$ cat config.mk
export PLATFORM = ihp-sg13g2
export DESIGN_NAME = seg_scan_driver
export DESIGN_NICKNAME = d
export VERILOG_FILES = /design/src/rtl/seg_pkg.sv /design/src/rtl/seg7_decode.sv /design/src/rtl/seg_scan_driver.sv
export SDC_FILE = /design/constraint.sdc
export NUM_CORES = 1
export LEC_CHECK = 0
export ABC_AREA = 1
export BUFFER_PORTS_ARGS = -buffer_cell sg13g2_buf_2
export CAP_MARGIN = 40
export CELL_PAD_IN_SITES_DETAIL_PLACEMENT = 0
export CELL_PAD_IN_SITES_GLOBAL_PLACEMENT = 1
export CORE_ASPECT_RATIO = 1.25
export CORE_MARGIN = 20
export CORE_UTILIZATION = 35
export CTS_CLUSTER_DIAMETER = 150
export DETAILED_ROUTE_END_ITERATION = 12
export GPL_TIMING_DRIVEN = 0
export HOLD_SLACK_MARGIN = 0.1
export PLACE_DENSITY_LB_ADDON = 0.1
export RECOVER_POWER = 50
export SETUP_SLACK_MARGIN = 0.15
export SKIP_CTS_REPAIR_TIMING = 1
export SYNTH_ARGS = -nofsm -noshare
export SYNTH_HDL_FRONTEND = slang
export SYNTH_SLANG_ARGS = --single-unit
$ cat constraint.sdc
create_clock -name clk -period 2.2 [get_ports clk]
set_input_delay 0.11 -clock clk [delete_from_list [all_inputs] [get_ports clk]]
set_output_delay 0.11 -clock clk [all_outputs]
set_load 0.02 [all_outputs]
$ cat src/rtl/seg_pkg.sv
// -----------------------------------------------------------------------------
// seg_pkg
//   Shared constants and glyph lookup for the 7-segment scan driver.
//   Segment patterns are ordered {g,f,e,d,c,b,a} and are active-low
//   (a 0 bit lights that segment).
//   Contents:
//     SEG_BLANK  - all segments off
//     SEG_DASH   - only segment g lit
//     SEG_TABLE  - 16-entry hex glyph table, entry n = glyph for nibble n
//     seg_glyph  - nibble + mode -> pattern (decimal mode shows dash for 10..15)
// -----------------------------------------------------------------------------
package seg_pkg;

    localparam logic [6:0] SEG_BLANK = 7'h7F;
    localparam logic [6:0] SEG_DASH  = 7'h3F;

    // Packed array: the first element listed is the highest index (F).
    localparam logic [15:0][6:0] SEG_TABLE = {
        7'h0E, 7'h06, 7'h21, 7'h46, 7'h03, 7'h08, 7'h10, 7'h00,
        7'h78, 7'h02, 7'h12, 7'h19, 7'h30, 7'h24, 7'h79, 7'h40
    };

    // mode=1: hex glyphs 0-F. mode=0: decimal, 10..15 render as a dash.
    function automatic logic [6:0] seg_glyph(input logic [3:0] nib, input logic mode);
        if (!mode && (nib > 4'd9))
            return SEG_DASH;
        return SEG_TABLE[nib];
    endfunction

endpackage

$ cat src/rtl/seg7_decode.sv
// -----------------------------------------------------------------------------
// seg7_decode
//   Combinational nibble -> active-low 7-segment pattern.
//   Ports:
//     nib    in  4  nibble to display
//     mode   in  1  1 = hex glyphs, 0 = decimal (10..15 show dash)
//     blank  in  1  force all segments off
//     glyph  out 7  pattern {g,f,e,d,c,b,a}, active-low
// -----------------------------------------------------------------------------
module seg7_decode
    import seg_pkg::*;
(
    input  logic [3:0] nib,
    input  logic       mode,
    input  logic       blank,
    output logic [6:0] glyph
);

    always_comb begin
        glyph = SEG_BLANK;
        if (!blank)
            glyph = seg_glyph(nib, mode);
    end

endmodule

$ cat src/rtl/seg_scan_driver.sv
// -----------------------------------------------------------------------------
// seg_scan_driver
//   Time-multiplexed 7-segment display driver. A frame-stable shadow copy of
//   the DIGITS input nibbles is scanned one digit per SCAN_DIV-cycle slot onto
//   shared active-low anode/segment lines. The first BLANK_CYC cycles of each
//   slot drive all anodes off to avoid ghosting between digits.
//
//   Parameters: DIGITS (>=1), SCAN_DIV (>BLANK_CYC, >=2), BLANK_CYC (>=0)
//   Ports:
//     clk    in   1         system clock, posedge
//     clear  in   1         synchronous active-high reset (overrides all)
//     value  in   4*DIGITS  nibble i = value[4i+3:4i], digit 0 rightmost
//     mode   in   1         1 = hex glyphs, 0 = decimal (10..15 show dash)
//     hold   in   1         1 = keep the current shadow frame
//     dp_in  in   DIGITS    decimal point request per digit, active-high
//     an     out  DIGITS    anode enables, active-low
//     seg    out  7         segments {g,f,e,d,c,b,a}, active-low
//     dp     out  1         decimal point, active-low
//
//   Optional build macro: SEG_LEADING_ZERO_BLANK_EN
//     When defined, digits above the most significant nonzero shadow nibble
//     show no segments (their dp still follows the shadowed dp request).
//     Digit 0 always shows its glyph. Anode timing is unaffected.
// -----------------------------------------------------------------------------
module seg_scan_driver
    import seg_pkg::*;
#(
    parameter int DIGITS    = 4,
    parameter int SCAN_DIV  = 1000,
    parameter int BLANK_CYC = 2
) (
    input  logic                  clk,
    input  logic                  clear,
    input  logic [4*DIGITS-1:0]   value,
    input  logic                  mode,
    input  logic                  hold,
    input  logic [DIGITS-1:0]     dp_in,
    output logic [DIGITS-1:0]     an,
    output logic [6:0]            seg,
    output logic                  dp
);

    localparam int PW = (SCAN_DIV > 1) ? $clog2(SCAN_DIV) : 1;
    localparam int IW = (DIGITS > 1) ? $clog2(DIGITS) : 1;

    logic [PW-1:0]         pre;
    logic [IW-1:0]         idx;
    logic [4*DIGITS-1:0]   shadow;
    logic [DIGITS-1:0]     dp_sh;
    logic                  first;     // set by clear; marks the first free-running cycle

    logic                  tick;
    logic                  last_digit;
    logic                  capture;
    logic                  in_blank;
    logic [3:0]            cur_nib;
    logic                  cur_dp;
    logic                  lz_blank;
    logic [6:0]            glyph;

    assign tick       = (pre == PW'(SCAN_DIV - 1));
    assign last_digit = (idx == IW'(DIGITS - 1));
    // A new frame is latched at the end of the last digit slot, and once
    // right after clear so the display does not show zeros for a whole frame.
    assign capture    = !hold && (first || (tick && last_digit));
    assign in_blank   = (int'(pre) < BLANK_CYC);

    // Select the current digit's nibble/dp without a variable part-select,
    // so idx never addresses beyond the shadow.
    always_comb begin
        cur_nib = 4'h0;
        cur_dp  = 1'b0;
        for (int i = 0; i < DIGITS; i++) begin
            if (idx == IW'(i)) begin
                cur_nib = shadow[4*i +: 4];
                cur_dp  = dp_sh[i];
            end
        end
    end

`ifdef SEG_LEADING_ZERO_BLANK_EN
    // Blank when every nibble at or above the current digit is zero.
    always_comb begin
        lz_blank = (idx != '0);
        for (int i = 0; i < DIGITS; i++) begin
            if ((IW'(i) >= idx) && (shadow[4*i +: 4] != 4'h0))
                lz_blank = 1'b0;
        end
    end
`else
    assign lz_blank = 1'b0;
`endif

    seg7_decode u_decode (
        .nib   (cur_nib),
        .mode  (mode),
        .blank (lz_blank),
        .glyph (glyph)
    );

    always_ff @(posedge clk) begin
        if (clear) begin
            pre    <= '0;
            idx    <= '0;
            shadow <= '0;
            dp_sh  <= '0;
            first  <= 1'b1;
            an     <= '1;
            seg    <= SEG_BLANK;
            dp     <= 1'b1;
        end else begin
            first <= 1'b0;

            if (tick) begin
                pre <= '0;
                idx <= last_digit ? '0 : idx + IW'(1);
            end else begin
                pre <= pre + PW'(1);
            end

            if (capture) begin
                shadow <= value;
                dp_sh  <= dp_in;
            end

            if (in_blank) begin
                an  <= '1;
                seg <= SEG_BLANK;
                dp  <= 1'b1;
            end else begin
                an  <= ~(DIGITS'(1) << idx);
                seg <= glyph;
                dp  <= ~cur_dp;
            end
        end
    end

endmodule

==> results of run 1 <==
-- layout by cell type, fill, tap and decap left out, types with 2 or more instances in the layout --
master,count
dfrbpq_1,45
buf_4,10
and2_1,2
buf_1,32
nor3_1,12
tiehi,45
nor2b_2,10
inv_1,51
buf_8,3
nand2_1,77
nand3_1,28
a21oi_1,18
o21ai_1,4
nor2b_1,4
nor2_1,45
nor2_2,2
nor4_1,2
buf_2,22
-- path summary, 6_finish.rpt --
kind	cells after the start	endpoint	start	slack, ns
worst max-delay path	10	shadow[14]	idx[1]	0.54
worst min-delay path	5	shadow[9]	value[9]	0.13
worst max register to register	10	shadow[14]	idx[1]	0.54
worst min register to register	1	pre[0]	pre[0]	0.27
-- layout make-up --
cell class | count | area, sq um
Fill cell | 814 | 6864
Sequential cell | 45 | 2205
Multi-Input combinational cell | 213 | 1784
Timing Repair Buffer | 49 | 404.6
Tie cell | 45 | 326.6
Inverter | 48 | 261.3
Buffer | 11 | 143.3
Clock buffer | 9 | 130.6
Clock inverter | 3 | 16.33
-- registers in the layout, summed over array words and instances (netlist names) --
| name | count |
|---|---|
| an | 4 |
| dp | 1 |
| dp_sh | 4 |
| first | 1 |
| idx | 2 |
| pre | 10 |
| seg | 7 |
| shadow | 16 |
-- worst min-delay path, stage by stage --
cell     delay (ns)
buf_2          0.06
inv_1          0.03
nand3_1        0.07
nand2_1        0.04
nor2_1         0.03
-- where the power goes --
part	switching, mW	internal [mW]
Combinational	0.0855	0.0650
Clock	0.186	0.154
Sequential	0.00891	1.12
Total	0.280	1.34
-- kinds of logic (layout without fill, tap and decap cells) --
logic type | Yosys count | count (layout) | share of synthesized area, %
compound gates | 24 | 24 | 5.040
buf+inv | 59 | 120 | 9.344
other cells | 1 | 45 | 0.1639
flops | 45 | 45 | 49.80
xor+xnor | 2 | 2 | 0.6557
simple gates | 187 | 187 | 35.00
-- stage by stage --
| stage | instances | setup WS [ns] |
|---|---|---|
| floorplan | 362 | 1.147 |
| global placement | 397 | 0.9331 |
| detailed placement | 410 | 0.6143 |
| CTS | 422 | 0.5970 |
| global route | 423 | 0.3677 |
| finish | 423 | 0.5361 |
-- layer usage --
metal / up-vias / part of all wire [%] / wire [um] / GRT usage [%]
Metal5: - / 0 / 0 / 0
Metal4: 0 / 1.9 / 145 / 0
Metal3: 20 / 42 / 3210 / 7.084
Metal2: 855 / 56 / 4217 / 12.81
Metal1: 1184 / - / - / -
==> results.tsv, run 1 <==
metric	value	unit
outcome	complete, no violations	
setup_viol	0	
tns	0	ns
cts_max_path_buffers	2	
cts_sinks	45	
final_core_util	43.44	%
synth_area	4427	sq um
p_total	1.622	mW
grt_use_total	4.812	%
die_x	140.6	um
die-area	23300	sq um
viasPerCell	4.868	
rsz0062_at_grt	no	
leakage	436.7	nW
hpwl	6.040	mm
grt-ovfl-total	0	
rows	32	
path_buf_inv	5	
synth_common_cells	nand2_1 (74), inv_1 (47), dfrbpq_1 (45)	
n_antenna_cell	0	
timing.fmax	0.6010	GHz
startpoint_type	register	
synth_top_cell_area_share	49.80	%
slew_viol_final	0	
root_buffer	buf_4	
ant_nets	0	
placed_cell_area	5158	sq um
synth_warnings	1	
path_cells	dlygate4sd2_1, buf_1, nand2_1, o21ai_1, buf_4, buf_8, buf_1, nand3_1, nand2_1, nor2b_2	
grt_max_degree	9	
slowest_stage	dlygate4sd2_1	
hold-worst-slack	0.1276	ns
synthMostInstantiatedCell	nand2_1	
drive_gt1_share	11.58	%
clk_pin_slew_worst_paths	0.05	ns
powerDensity	307.7	nW/um^2
tap_cells	0	
grt_pass1_wl	12.33	mm
gp_congestion	0.4850	
path_class	reg -> reg	
avgSynthCellArea	13.92	sq um
slowest_delay	0.22	ns
final_nets	446	
wl	7.573	mm
h-tree-depth	3	
place.port_buffers	35	
antenna_found_initial	0	
worst_slew_pin_slew	0.2418	ns
grt_pass1_vias	2103	
finalCritPeriodShare	75.63	%
core_area	12130	sq um
synth_sequential_area_ratio	49.80	%
first_pass_iters	4	
relSlewSlack	90.36	%
start_util	36.48	%
wl_per_cell	17.90	um
period_needed	1.664	ns
ys.flop_type	dfrbpq_1	
pin_count	36	
synth-seq-cells	45	
maxCapViolations	0	
vias	2059	
synth_area_leader_cell	dfrbpq_1	
drc	0	
cp.required	2.33	ns
path_delay_family	buffers and inverters	
fanout_violations	0	
hold_violations	0	
clock_latency	0.24	ns
worstPathMaxFanout	8	
cts_tree	built	
ir_drop	2.077	mV
cts_made_buffers	9	
clock_skew	0.005166	ns
dieHeight	165.7	um
area_delta_synth_final	19.06	%
final_area	5271	sq um
synth_area_leaders	dfrbpq_1 (50%), nand2_1 (12%), nor2_1 (7.2%), inv_1 (5.8%), nand3_1 (5.7%)	
hold_path_class	in -> reg	
drt-initial-drc-count	78	
cp.arrival	1.79	ns
end_kind	register	
synthCells	318	
ys_types	27	
Power figures use the tool's default switching activity.
==> inputs of run 2 (changes only) <==
- clock period: 2.2 -> 1.5 ns (I/O delays scaled with it)
==> run 2 against run 1 <==
  * Sequential power up 47%
  * Combinational power increased by 66%
  * Sequential cell count stayed put
  * Cell count up 5.7%
  * Clock-buffer cell count stayed put
  * Design area increased by 7.3%
  * Die area unchanged
  * Non-clock buffer count is 24 higher
  * Global-route usage unchanged
  * First-iteration DRC count is 38% higher
==> results.tsv, run 2 (synthesized netlist as in run 1, its figures left out) <==
metric	value	unit	change
slew_viol_final	0		unchanged
fanout_violations	0		unchanged
power.internal	1.992	mW	was 1.341 mW
gp_congestion	0.4850		unchanged
rows	32		unchanged
hold_path_class	in -> reg		unchanged
final_core_util	46.61	%	was 43.44%
hp-start	dp_in[2]		was value[9]
end_kind	register		unchanged
hold_violations	0		unchanged
grt_pass1_wl	12.33	mm	unchanged
place.port_buffers	35		unchanged
timing.rr.start	pre[1]		was idx[1]
r2r_end	shadow[14]		unchanged
root_buffer	buf_4		unchanged
min_path_cells	5		unchanged
period_needed	1.296	ns	was 1.664 ns
cts_tree	built		unchanged
cp.arrival	1.42	ns	was 1.79 ns
cts_sinks	45		unchanged
grt_max_degree	9		unchanged
rr_worst_depth	12		was 10
ir_drop	3.121	mV	was 2.077 mV
hold-worst-slack	0.09654	ns	was 0.1276 ns
hpwl	6.040	mm	unchanged
worst_slew_pin_slew	0.2560	ns	was 0.2418 ns
setup_viol	0		unchanged
viasPerCell	4.814		was 4.868
largestRegisters	shadow (16), pre (10), seg (7)		unchanged
powerDensity	425.7	nW/um^2	was 307.7 nW/um^2
clk_pin_slew_worst_paths	0.05	ns	about the same
vias	2152		was 2059
combinationalPowerShare	10.4	%	was 9.3%
clock_latency	0.24	ns	about the same
cts_max_path_buffers	2		unchanged
dieHeight	165.7	um	unchanged
area_delta_synth_final	27.75	%	was 19.06%
final_cell_mix	nand2_1 (68), inv_1 (48), tiehi (45), nor2_1 (43), dfrbpq_1 (41)		was nand2_1 (77), inv_1 (51), nor2_1 (45), dfrbpq_1 (45), tiehi (45)
drive_gt1_share	17.00	%	was 11.58%
largest_reg_flops	16		unchanged
largest-register	shadow		unchanged
leakage	420.9	nW	was 436.7 nW
start_util	36.48	%	unchanged
rsz0062_at_grt	no		unchanged
outcome	complete, no violations		unchanged
drc	0		unchanged
startpoint_type	register		unchanged
tap_cells	0		unchanged
r2r_setup_slack	0.20	ns	was 0.54 ns
first_pass_iters	4		unchanged
worstPathMaxFanout	8		unchanged
drt-initial-drc-count	108		was 78
p_sw	415.0	uW	was 279.9 uW
switching_share	17.24	%	was 17.26%
pin_count	36		unchanged
p_total	2.407	mW	was 1.622 mW
p_clk_share	20.7	%	was 21.0%
grt_pass1_vias	2103		unchanged
clock_skew	0.005575	ns	was 0.005166 ns
relSlewSlack	89.79	%	was 90.36%
timing.fmax	0.7716	GHz	was 0.6010 GHz
die-area	23300	sq um	unchanged
die_x	140.6	um	unchanged
h-tree-depth	3		unchanged
cts_made_buffers	9		unchanged
n_antenna_cell	0		unchanged
wl	7.854	mm	was 7.573 mm
grt-ovfl-total	0		unchanged
ant_nets	0		unchanged
grt_use_total	4.812	%	unchanged
wl_per_cell	17.57	um	was 17.90 um
path_class	reg -> reg		unchanged
hold_path_end	dp_sh[2]		was shadow[9]
finalCritPeriodShare	86.41	%	was 75.63%
antenna_found_initial	0		unchanged
core_area	12130	sq um	unchanged
mostFrequentLayoutCell	nand2_1		unchanged
maxCapViolations	0		unchanged
cp.required	1.63	ns	was 2.33 ns
final_nets	470		was 446
p_seq_share	68.9	%	was 69.7%
## run 2: worst max-delay path by stage
stage                            end  cells after the start  slack [ns]    from
after floorplan            shadow[0]                     10        0.45  pre[0]
after global placement        seg[6]                     11        0.23  idx[0]
after detailed placement   shadow[8]                     10       -0.09  idx[0]
after CTS                 shadow[14]                     10       -0.10  idx[0]
after global routing      shadow[10]                     12        0.08  pre[1]
final                     shadow[14]                     12        0.20  pre[1]
## run 2: layout make-up
cell class	instances	area [sq um]
Buffer	11	150.6
Clock buffer	9	130.6
Clock inverter	3	16.33
Fill cell	790	6479
Inverter	48	266.7
Multi-Input combinational cell	213	1823
Sequential cell	45	2212
Tie cell	45	326.6
Timing Repair Buffer	73	729.4
## run 2: per-stage QoR
| stage | instance area, sq um | setup TNS, ns | std cells | worst slack, ns |
|---|---|---|---|---|
| 2_1_floorplan | 4746 | 0 | 362 | 0.4466 |
| 3_3_place_gp | 5064 | 0 | 397 | 0.2331 |
| 3_5_place_dp | 5158 | -0.8509 | 410 | -0.08572 |
| 4_1_cts | 5305 | -1.114 | 422 | -0.1030 |
| 5_1_grt | 5655 | 0 | 447 | 0.08244 |
| 6_report | 5655 | 0 | 447 | 0.2039 |
## run 2: worst max-delay path: stages (launching register included)
cell	delay [ns]
dfrbpq_1	0.20
nand2_2	0.05
inv_2	0.04
nand2_1	0.11
nor2_2	0.10
nand2_2	0.07
o21ai_1	0.12
buf_4	0.15
buf_8	0.08
buf_4	0.10
nand3_1	0.07
nand2_1	0.06
nor2b_2	0.03
## run 2: layer usage
layer,global-route usage [%],wire (um),vias up
Metal5,0,0,-
Metal2,12.81,4455,903
Metal3,7.084,3262,15
Metal4,0,136,0
Metal1,-,-,1234
## run 2: power by group through the flow
stage                     logic, mW  registers, mW  clock network, mW
after floorplan               0.146           1.69                  0
after global placement        0.217           1.68                  0
after detailed placement      0.225           1.68                  0
after CTS                     0.226           1.66              0.523
after global routing          0.284           1.66              0.568
final                         0.250           1.66              0.497
==> inputs of run 3 (changes only) <==
- PLACE_DENSITY: not set -> 0.69
- PLACE_DENSITY_LB_ADDON: 0.1 -> not set
- SLEW_MARGIN: not set -> 15
==> run 3 against run 2 <==
  * Worst setup slack gained 0.0065 ns
  * Register-to-register slack is essentially flat
  * Routed wire length is essentially flat
  * Die area is the same
  * First-iteration DRC count shrank 7.4%
  * Clock power is essentially flat
  * Critical endpoint is now shadow[7]
  * Non-clock buffer count grew 10
  * Clock skew shrank 0.00094 ns
  * Cell count grew 2.2%
  * Critical path type unchanged
  * Fmax grew 0.51%
  * Hold slack gained 0.0038 ns
  * Sequential power is essentially flat
==> results.tsv, run 3 (synthesized netlist as in run 1, its figures left out) <==
metric	value	unit	change
outcome	complete, no violations		unchanged
grt_pass1_vias	2052		was 2103
place.port_buffers	35		unchanged
core_area	12130	sq um	unchanged
ir_drop	4.226	mV	was 3.121 mV
tap_cells	0		unchanged
largestRegisters	shadow (16), pre (10), seg (7)		unchanged
hpwl	6.085	mm	was 6.040 mm
dieHeight	165.7	um	unchanged
place_inst	410		unchanged
end_kind	register		unchanged
start_util	36.48	%	unchanged
path_class	reg -> reg		unchanged
grt_max_degree	9		unchanged
wl_metal4	63	um	was 136 um
hold-worst-slack	0.1004	ns	was 0.09654 ns
pin_count	36		unchanged
slew_viol_final	0		unchanged
wl_per_cell	17.17	um	was 17.57 um
antenna_found_initial	0		unchanged
first_pass_iters	4		unchanged
clock_latency	0.24	ns	about the same
viasPerCell	4.621		was 4.814
root_buffer	buf_4		unchanged
die_x	140.6	um	unchanged
vias	2112		was 2152
critPathMostFrequentCell	nand2_1		
wl_metal2	4.627	mm	was 4.455 mm
cts_sinks	45		unchanged
slowest_stage	dfrbpq_1		unchanged
p_total	2.416	mW	was 2.407 mW
grt-ovfl-total	0		unchanged
worstPathMaxFanout	8		unchanged
wl	7.847	mm	was 7.854 mm
maxCapViolations	0		unchanged
setup_viol	0		unchanged
rsz0062_at_grt	no		unchanged
relSlewSlack	90.21	%	was 89.79%
rows	32		unchanged
path_cells	nand2_1, inv_2, nand2_2, nor2_2, nand2_1, o21ai_1, buf_4, buf_8, buf_2, a21oi_1, nor2_1		was nand2_2, inv_2, nand2_1, nor2_2, nand2_2, o21ai_1, buf_4, buf_8, buf_4, nand3_1, nand2_1, nor2b_2
drt-initial-drc-count	100		was 108
clock_skew	0.004631	ns	was 0.005575 ns
final_cell_mix	nand2_1 (69), inv_1 (48), tiehi (45), buf_1 (44), dfrbpq_1 (44)		was nand2_1 (68), inv_1 (48), tiehi (45), nor2_1 (43), dfrbpq_1 (41)
fanout_violations	0		unchanged
gp_congestion	0.4789		was 0.4850
wl_metal3	3.156	mm	was 3.262 mm
final_nets	480		was 470
cts_max_path_buffers	2		unchanged
grt_use_total	4.812	%	unchanged
largest-register	shadow		unchanged
n_fill_cell	790		unchanged
period_needed	1.290	ns	was 1.296 ns
clk_pin_slew_worst_paths	0.05	ns	about the same
finalCritPeriodShare	85.97	%	was 86.41%
startpoint_type	register		unchanged
cp.required	1.62	ns	was 1.63 ns
dp_slack	-0.07592	ns	was -0.08572 ns
slowest_delay	0.21	ns	was 0.20 ns
leakage	413.4	nW	was 420.9 nW
hold_path_class	in -> reg		unchanged
layout.cells.non_filler	457		was 447
fin_ws	0.2104	ns	was 0.2039 ns
cts_tree	built		unchanged
mostFrequentLayoutCell	nand2_1		unchanged
grt_pass1_wl	12.41	mm	was 12.33 mm
area_delta_synth_final	30.16	%	was 27.75%
cp.arrival	1.41	ns	was 1.42 ns
drc	0		unchanged
n_antenna_cell	0		unchanged
powerDensity	419.2	nW/um^2	was 425.7 nW/um^2
largest_reg_flops	16		unchanged
die-area	23300	sq um	unchanged
timing.fmax	0.7755	GHz	was 0.7716 GHz
h-tree-depth	3		unchanged
drive_gt1_share	16.19	%	was 17.00%
worst_slew_pin_slew	0.2456	ns	was 0.2560 ns
hold_violations	0		unchanged
ant_nets	0		unchanged
cts_made_buffers	9		unchanged
run 3: layer usage:
| layer | global-route usage (%) | part of all wire [%] | up-vias |
|---|---|---|---|
| Metal1 | - | - | 1254 |
| Metal2 | 12.95 | 59 | 848 |
| Metal3 | 6.978 | 40 | 10 |
| Metal4 | 0 | 0.80 | 0 |
| Metal5 | 0 | 0 | - |
run 3: worst max-delay path, delay by kind of cell (launching register included):
kind | cells | cell delay [ns]
compound gates | 2 | 0.19
buf+inv | 4 | 0.39
simple gates | 5 | 0.38
flops | 1 | 0.21
run 3: per-stage QoR:
stage          utilization (%)  area (sq um)  TNS, ns
2_1_floorplan                -          4746        0
3_3_place_gp             41.73          5064        0
3_5_place_dp             42.51          5158  -0.4148
4_1_cts                  43.72          5305  -0.7431
5_1_grt                  47.49          5763        0
6_report                 47.49          5763        0
run 3: path summary, 6_finish.rpt:
kind                                start    endpoint  slack [ns]  cells past startpoint
worst max register to register     pre[1]   shadow[7]        0.21                     11
worst min-delay path            value[12]  shadow[12]        0.10                      5
worst min register to register   dp_sh[0]    dp_sh[0]        0.29                      2
worst max-delay path               pre[1]   shadow[7]        0.21                     11
run 3: layout make-up:
cell class                      instances  area (sq um)  area share (%)
Buffer                                 11         150.6           2.613
Clock buffer                            9         130.6           2.267
Clock inverter                          3         16.33          0.2834
Inverter                               48         266.7           4.628
Multi-Input combinational cell        213          1829           31.74
Sequential cell                        45          2206           38.29
Tie cell                               45         326.6           5.668
Timing Repair Buffer                   83         836.4           14.52
run 3: power breakdown:
group,internal [mW],switching [mW],total (mW)
combinational,0.127,0.134,0.261
clock,0.226,0.268,0.495
sequential,1.65,0.0130,1.66
total,2.00,0.415,2.42
